<file path="src/rtl/sop_mac_pipeline.sv">
// Three-stage signed sum-of-three-products (AB + CD +/- EF) with a running
// accumulator, clock-enable stall and saturation of the result to Y_W bits.
module sop_mac_pipeline #(
   parameter int A_W       = 18,
   parameter int B_W       = 8,
   parameter int C_W       = 12,
   parameter int D_W       = 8,
   parameter int E_W       = 14,
   parameter int F_W       = 19,
   parameter int Y_W       = 36,
   parameter int ACC_GUARD = 8
) (
   input  logic                  clk,
   input  logic                  rst,
   input  logic                  ce,
   input  logic                  in_valid,
   input  logic [1:0]            mode,
   input  logic signed [A_W-1:0] A,
   input  logic signed [B_W-1:0] B,
   input  logic signed [C_W-1:0] C,
   input  logic signed [D_W-1:0] D,
   input  logic signed [E_W-1:0] E,
   input  logic signed [F_W-1:0] F,
   output logic                  out_valid,
   output logic signed [Y_W-1:0] Y,
   output logic                  sat
);

   function automatic int maxOf(input int x, input int y);
      return (x > y) ? x : y;
   endfunction

   localparam int AB_W  = A_W + B_W;
   localparam int CD_W  = C_W + D_W;
   localparam int EF_W  = E_W + F_W;
   localparam int P_W   = maxOf(maxOf(AB_W, CD_W), EF_W) + 2;
   localparam int ACC_W = P_W + ACC_GUARD;
   localparam int CMP_W = maxOf(ACC_W, Y_W);

   typedef enum logic [1:0] {
      MODE_SUM  = 2'b00,
      MODE_DIFF = 2'b01,
      MODE_ACC  = 2'b10,
      MODE_LOAD = 2'b11
   } mode_e;

   logic signed [A_W-1:0]   s1A_q;
   logic signed [B_W-1:0]   s1B_q;
   logic signed [C_W-1:0]   s1C_q;
   logic signed [D_W-1:0]   s1D_q;
   logic signed [E_W-1:0]   s1E_q;
   logic signed [F_W-1:0]   s1F_q;
   mode_e                   s1Mode_q;
   logic                    s1Valid_q;

   logic signed [AB_W-1:0]  s2Pab_q, s2Pab_d;
   logic signed [CD_W-1:0]  s2Pcd_q, s2Pcd_d;
   logic signed [EF_W-1:0]  s2Pef_q, s2Pef_d;
   mode_e                   s2Mode_q;
   logic                    s2Valid_q;

   logic signed [P_W-1:0]   sum_d;
   logic signed [ACC_W-1:0] acc_q, acc_d, res_d;
   logic signed [CMP_W-1:0] resExt;
   logic signed [Y_W-1:0]   y_q, y_d;
   logic                    sat_q, sat_d;
   logic                    outValid_q;

   // Operands are widened to the full product width before multiplying so
   // the product is exact and carries its sign.
   always_comb begin
      s2Pab_d = AB_W'(s1A_q) * AB_W'(s1B_q);
      s2Pcd_d = CD_W'(s1C_q) * CD_W'(s1D_q);
      s2Pef_d = EF_W'(s1E_q) * EF_W'(s1F_q);
   end

   // Final stage: sum, accumulator update and clipping. The accumulator wraps
   // silently; only the value leaving the block is saturated.
   always_comb begin
      sum_d = P_W'(s2Pab_q) + P_W'(s2Pcd_q);
      if (s2Mode_q == MODE_DIFF) sum_d = sum_d - P_W'(s2Pef_q);
      else                       sum_d = sum_d + P_W'(s2Pef_q);
      acc_d = acc_q;
      res_d = ACC_W'(sum_d);
      case (s2Mode_q)
         MODE_ACC: begin
            acc_d = acc_q + ACC_W'(sum_d);
            res_d = acc_d;
         end
         MODE_LOAD: acc_d = ACC_W'(sum_d);
         default: ;
      endcase
      resExt = CMP_W'(res_d);
      // In range exactly when every bit from the Y sign bit upward agrees.
      sat_d = !((&resExt[CMP_W-1:Y_W-1]) || !(|resExt[CMP_W-1:Y_W-1]));
      if (sat_d) y_d = resExt[CMP_W-1] ? {1'b1, {(Y_W-1){1'b0}}} : {1'b0, {(Y_W-1){1'b1}}};
      else       y_d = resExt[Y_W-1:0];
   end

   always_ff @(posedge clk) begin
      if (rst) begin
         s1A_q      <= '0;
         s1B_q      <= '0;
         s1C_q      <= '0;
         s1D_q      <= '0;
         s1E_q      <= '0;
         s1F_q      <= '0;
         s1Mode_q   <= MODE_SUM;
         s1Valid_q  <= 1'b0;
         s2Pab_q    <= '0;
         s2Pcd_q    <= '0;
         s2Pef_q    <= '0;
         s2Mode_q   <= MODE_SUM;
         s2Valid_q  <= 1'b0;
         acc_q      <= '0;
         y_q        <= '0;
         sat_q      <= 1'b0;
         outValid_q <= 1'b0;
      end else if (ce) begin
         s1A_q      <= A;
         s1B_q      <= B;
         s1C_q      <= C;
         s1D_q      <= D;
         s1E_q      <= E;
         s1F_q      <= F;
         s1Mode_q   <= mode_e'(mode);
         s1Valid_q  <= in_valid;
         s2Pab_q    <= s2Pab_d;
         s2Pcd_q    <= s2Pcd_d;
         s2Pef_q    <= s2Pef_d;
         s2Mode_q   <= s1Mode_q;
         s2Valid_q  <= s1Valid_q;
         outValid_q <= s2Valid_q;
         // Bubbles leave the accumulator and the last result untouched.
         if (s2Valid_q) begin
            acc_q <= acc_d;
            y_q   <= y_d;
            sat_q <= sat_d;
         end
      end
   end

   assign out_valid = outValid_q;
   assign Y         = y_q;
   assign sat       = sat_q;

endmodule

</file>
<file path="config.mk">
export PLATFORM = asap7
export DESIGN_NAME = sop_mac_pipeline
export DESIGN_NICKNAME = d
export VERILOG_FILES = /design/src/rtl/sop_mac_pipeline.sv
export SDC_FILE = /design/constraint.sdc
export NUM_CORES = 2
export LEC_CHECK = 0
export ABC_AREA = 1
export BUFFER_PORTS_ARGS = -buffer_cell BUFx2_ASAP7_75t_R
export CORE_ASPECT_RATIO = 1.75
export CORE_MARGIN = 1
export CORE_UTILIZATION = 47
export CORNER = TC
export CTS_BUF_LIST = BUFx4_ASAP7_75t_R
export DETAILED_ROUTE_END_ITERATION = 10
export GPL_TIMING_DRIVEN = 0
export PLACE_DENSITY = 0.67
export SLEW_MARGIN = 30
export SYNTH_ARGS = -nofsm -noshare
export SYNTH_HDL_FRONTEND = slang
export SYNTH_SLANG_ARGS = --single-unit
export TNS_END_PERCENT = 30
</file>
<file path="constraint.sdc">
# times in ps, capacitances in fF
create_clock -name clk -period 1180 [get_ports clk]
set_input_delay 118 -clock clk [delete_from_list [all_inputs] [get_ports clk]]
set_output_delay 118 -clock clk [all_outputs]
set_load 0.5 [all_outputs]
</file>
After elaboration in Yosys (flattened, before gate mapping)

Cells that the tools add are included.

ROM bits: 0
Word-level logic and storage cells: 40
Bits in writable memories: 0
Register bits after elaboration: 245
Bits in latches: 0
Memories: 0

Add/subtract/negate cells: 4
Equality and inequality tests: 3
Bitwise logic cells: 0
$mul: 3
Muxes and demuxes: 5
Order comparisons: 0
Reduce and logical (&&, ||, !) cells: 8
Shift operators: 0
Div/mod/pow operators: 0

Operators with widths:

| cell                                          | count |
|---|---|
| one-hot mux 43 bit (2 select lines)           | 1 |
| 2-to-1 mux 36 bit                             | 2 |
| adder 43 x 35 -> 43 bit                       | 1 |
| 2-to-1 mux 43 bit                             | 1 |
| 2-to-1 mux 35 bit                             | 1 |
| adder 27 x 33 -> 34 bit                       | 1 |
| subtractor 27 x 33 -> 34 bit                  | 1 |
| multiplier 14 x 19 -> 33 bit                  | 1 |
| adder 26 x 20 -> 27 bit                       | 1 |
| multiplier 18 x 8 -> 26 bit                   | 1 |
| multiplier 12 x 8 -> 20 bit                   | 1 |
| AND reduction 8 bit                           | 1 |
| OR reduction 8 bit                            | 1 |
| == test 2 bit, second input constant          | 2 |
| AND reduction 3 bit                           | 1 |
| == test 2 x 1 -> 1 bit, second input constant | 1 |
| zero test 1 bit                               | 2 |
| AND reduction 2 bit                           | 1 |
| nonzero test 2 bit                            | 1 |
| logical OR 1 bit                              | 1 |

Depth between registers and ports, before layout

Word-level depth: 9
Mapped depth: 39

Least setup slack after synthesis

OpenSTA, ideal clock, no wires.

Path type: register to register
Start point: reg s1F_q[4]
End point: reg s2Pef_q[32]
Stages on the path, launching flop included: 35
Arrival: 1,035.2 ps
Setup slack: 126.8 ps
Period minus slack after synthesis: 1,053.2 ps
Required time: 1,162.0 ps
Cell sequence: DFFHQNx1 BUFx2 NOR2x1 FAx1 INVx1 FAx1 INVx1 FAx1 INVx1 XOR2x2 FAx1 INVx1 FAx1 NOR2x1 AO21x1 OAI22x1 FAx1 FAx1 OA211x2 NOR2x1 NAND2x1 AOI22x1 AO221x1 AO21x1 AO21x1 AO21x1 AO21x1 AND3x1 AOI211x1 OR3x1 NAND2x1 MAJx2 MAJx2 XOR2x2 OA21x2

Longest elaborated chain between the ends: 1

RTL lines:

| item                         | RTL line | text |
|---|---|---|
| start, declared              | 52       | `logic signed [F_W-1:0] s1F_q;` |
| start signal, assigned       | 107      | `s1F_q <= '0;` |
| start signal, assigned       | 125      | `s1F_q <= F;` |
| multiplier 14 x 19 -> 33 bit | 74       | `s2Pef_d = EF_W'(s1E_q) * EF_W'(s1F_q);` |
| end signal, assigned         | 130      | `s2Pef_q <= s2Pef_d;` |
| end, declared                | 58       | `logic signed [EF_W-1:0] s2Pef_q, s2Pef_d;` |

Every way passes these cells.
A chain may end at the register's enable or synchronous reset.

Worst setup path in the final report

Start point: reg s2Pcd_q[4]
End point: reg y_q[9] (netlist: Y[9])

Longest elaborated chain between the ends: 9
Elaborated cells between the ends (all ways): 12

RTL lines:

| item                                                                    | RTL line | text |
|---|---|---|
| start, declared                                                         | 57       | `logic signed [CD_W-1:0] s2Pcd_q, s2Pcd_d;` |
| start signal, assigned                                                  | 129      | `s2Pcd_q <= s2Pcd_d;` |
| adder 26 x 20 -> 27 bit (*)                                             | 80       | `sum_d = P_W'(s2Pab_q) + P_W'(s2Pcd_q);` |
| adder 27 x 33 -> 34 bit or subtractor 27 x 33 -> 34 bit (tied branches) | 82, 81   |  |
| 2-to-1 mux 35 bit (*)                                                   | 81       | `if (s2Mode_q == MODE_DIFF) sum_d = sum_d - P_W'(s2Pef_q);` |
| adder 43 x 35 -> 43 bit                                                 | 87       | `acc_d = acc_q + ACC_W'(sum_d);` |
| 2-to-1 mux 43 bit (*)                                                   | 85       | `case (s2Mode_q)` |
| OR reduction 8 bit                                                      | 95       | `sat_d = !((&resExt[CMP_W-1:Y_W-1]) \|\| !(\|resExt[CMP_W-1:Y_W-1]));` |
| zero test 1 bit                                                         | 95       |  |
| logical OR 1 bit                                                        | 95       |  |
| 2-to-1 mux 36 bit (*)                                                   | 96       | `if (sat_d) y_d = resExt[CMP_W-1] ? {1'b1, {(Y_W-1){1'b0}}} : {1'b0, {(Y_W-1){1'b1}}};` |
| end signal, assigned                                                    | 137      | `y_q <= y_d;` |
| end, declared                                                           | 65       | `logic signed [Y_W-1:0] y_q, y_d;` |

Mark *: on every way between the ends. The rest lies on a longest branch, timed or not.

==> run_results.csv <==
group,metric,value,unit
global_route,vias_in_the_first_global_route,41085,
route,routed_via_density,6.84,
sta,hold_ws,25.9,ps
sta,worst_pin_slew,130,ps
placed_design,dp_cells,5954,
yosys,flip_flop_and_latch_count_after_synthesis,245,
finish,layout-drive-gt1-share,23.3,%
sta,final.period_utilization,95.9,%
setup_path,cp_slowest_cell,"DFFHQNx1_ASAP7_75t_R",
die,design.die.area,1400,sq um
route,overall_routed_net_length,14100,microns
setup_path,timing.critical_path.mode_cell,"NOR2x1_ASAP7_75t_R",
die,initial_utilization,47.3,%
finish,nNetsFinal,6089,
setup_path,regToRegEndpoint,"Y[9]$_SDFFE_PP0P_",
placed_design,place_congestion,0.663,
finish,final-instance-count-excl-fill,6036,
finish,layout_common_cells,"1171 x INVx1_ASAP7_75t_R, 822 x NOR2x1_ASAP7_75t_R, 432 x FAx1_ASAP7_75t_R",
yosys,synthesis.nets,5918,
setup_path,timing.critical_path.fanout_max,10,
route,detailroute.via_count,41284,
cts,clk_tree_root_cell,"BUFx4_ASAP7_75t_R",
yosys,post_synth.cell_area_avg,0.109,sq um
route,drt-pass1-iter-count,4,
sta,timing_hold_violations_final,0,
route,post_drt_wl_per_cell,2.33,microns
route,residual_antenna_violating_net_count_after_detailed_routing,0,
yosys,synthesis.yosys.warnings,1,
global_route,grt_overflow,0,
worst_hold_path,hold_path_end,"s1A_q[2]$_SDFFE_PP0P_",
cts,clock_sink_count,245,
cts,hold_buffers,0,
cts,tritoncts,"done",
setup_path,worst_r2r_path_depth,36,
sta,grt_setup_unrepaired,"false",
yosys,ys_top_cells_by_area,"FAx1_ASAP7_75t_R 15%, NOR2x1_ASAP7_75t_R 12%, DFFHQNx1_ASAP7_75t_R 12%",
yosys,post_synth_num_cell_types,43,
power_and_ir_drop,vdd_drop_max,0.00120,V
finish,design_area,618,sq um
die,die_x,28.8,microns
route,drt_iter0_markers,629,
setup_path,critPathCaptureType,"flop",
cts,tritoncts.num_buffers,46,
yosys,synth_largest_area_cell,"FAx1_ASAP7_75t_R",
worst_hold_path,min_delay_path_depth,2,
run,maxCapViolations,0,
status,outcome,"finished, final reports clean",
setup_path,startpoint_types,"flop",
yosys,syn_area,589,sq um
sta,skew,13.5,ps
finish,layout_commonest_cell,"INVx1_ASAP7_75t_R",
finish,fillCellCount,7024,
global_route,grt_first_pass_wirelength,21800,microns
sta,relSlewSlack,59.4,%
die,io_pins,123,
yosys,synth_sequential_area_ratio,12.1,%
sta,setup_viol_count_final,0,
global_route,grtUsageTotal,12.3,%
setup_path,timing_worst_setup_path_type,"flop to flop",
setup_path,reg2reg_setup_slack,49,ps
die,placementRows,173,
cts,postCtsResizedCells,0,
setup_path,max_stage_delay,78,ps
yosys,post_synth_inst_count,5401,
die,floorplan.die.height,48.8,microns
die,core,1250,sq um
cts,insertion_delay,114,ps
global_route,grt_max_degree,15,
finish,finish.utilization,49.6,%
placed_design,port_buffers,120,
cts,clk_path_buf_depth,3,
cts,cts_htree_levels,2,
setup_path,cp.required,1271,ps
setup_path,critPathArrivalTime,1222,ps
sta,finalCriticalPeriod,1131,ps
sta,finalMaxSlewViolations,0,
power_and_ir_drop,p_leak,0.495,uW
cts,clkSlewWorstSetupHoldPaths,22,ps
finish,diodes_inserted,0,
sta,timing.fmax,0.884,GHz
worst_hold_path,timing.hold.worst.class,"input pin to flop",
placed_design,place.detailed.hpwl,12700,microns
setup_path,r2r_start,"s2Pcd_q[4]$_SDFFE_PP0P_",
power_and_ir_drop,p_per_area,3410,nW/um^2
worst_hold_path,hold_path.startpoint,"A[2]",
power_and_ir_drop,totalPowerFinal,2110,uW
route,remaining_drc_errors,0,
finish,area_growth,4.92,%
yosys,yosysTopAreaCellShare,15.0,%
setup_path,cp-startpoint,"s2Pcd_q[4]$_SDFFE_PP0P_",
placed_design,placed_area,610,sq um
==> synthesized netlist by cell type, drive strengths merged <==
master  instances
INV          1186
NOR2          831
FA            432
NAND2         416
AOI21         407
OAI21         333
XOR2          323
OA21          256
DFFHQN        245
AO21          219
BUF           218
AND2          158
NAND3          69
XNOR2          62
OR3            44
NOR3           42
AOI22          31
AND3           25
MAJ            20
OA211          14
AO32           12
AOI221         12
AO22           10
OR2             9
AO221           7
AOI211          6
OAI22           4
AO31            3
OA22            2
OR4             2
OR5             2
AND4            1
==> final cells by class <==
type / instances / area [sq um] / share of cell area (%)
Multi-Input combinational cell: 3752 / 449 / 72.7
Tap cell: 433 / 12.6 / 2.04
Buffer: 218 / 16.4 / 2.65
Inverter: 1186 / 52.1 / 8.44
Clock buffer: 59 / 6.02 / 0.975
Timing Repair Buffer: 123 / 9.01 / 1.46
Clock inverter: 20 / 1.30 / 0.210
Sequential cell: 245 / 71.4 / 11.6
==> report_power, final <==
group          switching [uW]  internal [uW]
clock network             106           93.3
registers                26.0            280
logic                     993            610
==> through the flow <==
step / setup TNS, ps / setup WS (ps)
6_report: 0 / 48.9
5_1_grt: 0 / 2.33
4_1_cts: 0 / 26.7
3_5_place_dp: -42.0 / -3.44
3_3_place_gp: 0 / 6.53
2_1_floorplan: 0 / 127
==> worst max-delay path by stage <==
stage | depth (start not counted) | end | slack (ps)
3_5_place_dp | 35 | Y[9]$_SDFFE_PP0P_ | -3
5_1_grt | 34 | s2Pef_q[32]$_SDFFE_PP0P_ | 2
3_3_place_gp | 34 | Y[6]$_SDFFE_PP0P_ | 7
6_report | 36 | Y[9]$_SDFFE_PP0P_ | 49
2_1_floorplan | 34 | s2Pef_q[32]$_SDFFE_PP0P_ | 127
4_1_cts | 31 | Y[9]$_SDFFE_PP0P_ | 27
==> critical path: cells and delay by family, from the launching register on <==
family	cells	cell delay, ps
AOI/OAI and AO/OA	12	302
xor gates and xnor gates	1	55
adders and majority gates	1	39
DFF	1	78
and+or+nand+nor	16	416
buffers and inverters	6	201
==> layer usage <==
metal / routed length [microns] / part of all wire [%] / global-route usage [%] / up-vias
M2: 3950 / 28 / 21.1 / 23388
M4: 878 / 6.2 / 1.94 / 283
M5: 677 / 4.8 / 3.88 / 2
M3: 8580 / 61 / 31.4 / 1635
M1: - / - / - / 15974
M6: 0 / 0 / 0 / 2
M7: 4 / 0.028 / 0 / -
==> cells by family (layout without fill, tap and decap cells) <==
group | Yosys count | after routing | share of synthesized area [%]
AOI/OAI and AO/OA | 1316 | 1316 | 24.9
xor gates and xnor gates | 385 | 385 | 10.5
adders and majority gates | 452 | 452 | 15.4
buffers and inverters | 1404 | 1606 | 11.6
DFF | 245 | 245 | 12.1
and+or+nand+nor | 1599 | 1599 | 25.4
==> timing repair <==
action,in CTS,in global routing
endpoints found under the setup margin,30,0
setup buffers,2,0
hold endpoints to repair,0,0
==> registers in the layout, summed over array words and instances (netlist names) <==
| register | cells |
|---|---|
| s1Mode_q | 2 |
| s1Valid_q | 1 |
| s2Pef_q | 33 |
| acc_q | 43 |
| s1B_q | 8 |
| s1D_q | 8 |
| out_valid | 1 |
| s1F_q | 19 |
| s2Valid_q | 1 |
| s1A_q | 18 |
| sat | 1 |
| s1E_q | 14 |
| s2Mode_q | 2 |
| s1C_q | 12 |
| s2Pab_q | 26 |
| s2Pcd_q | 20 |
| Y | 36 |
No activity file was read; power rests on OpenSTA's default activity.
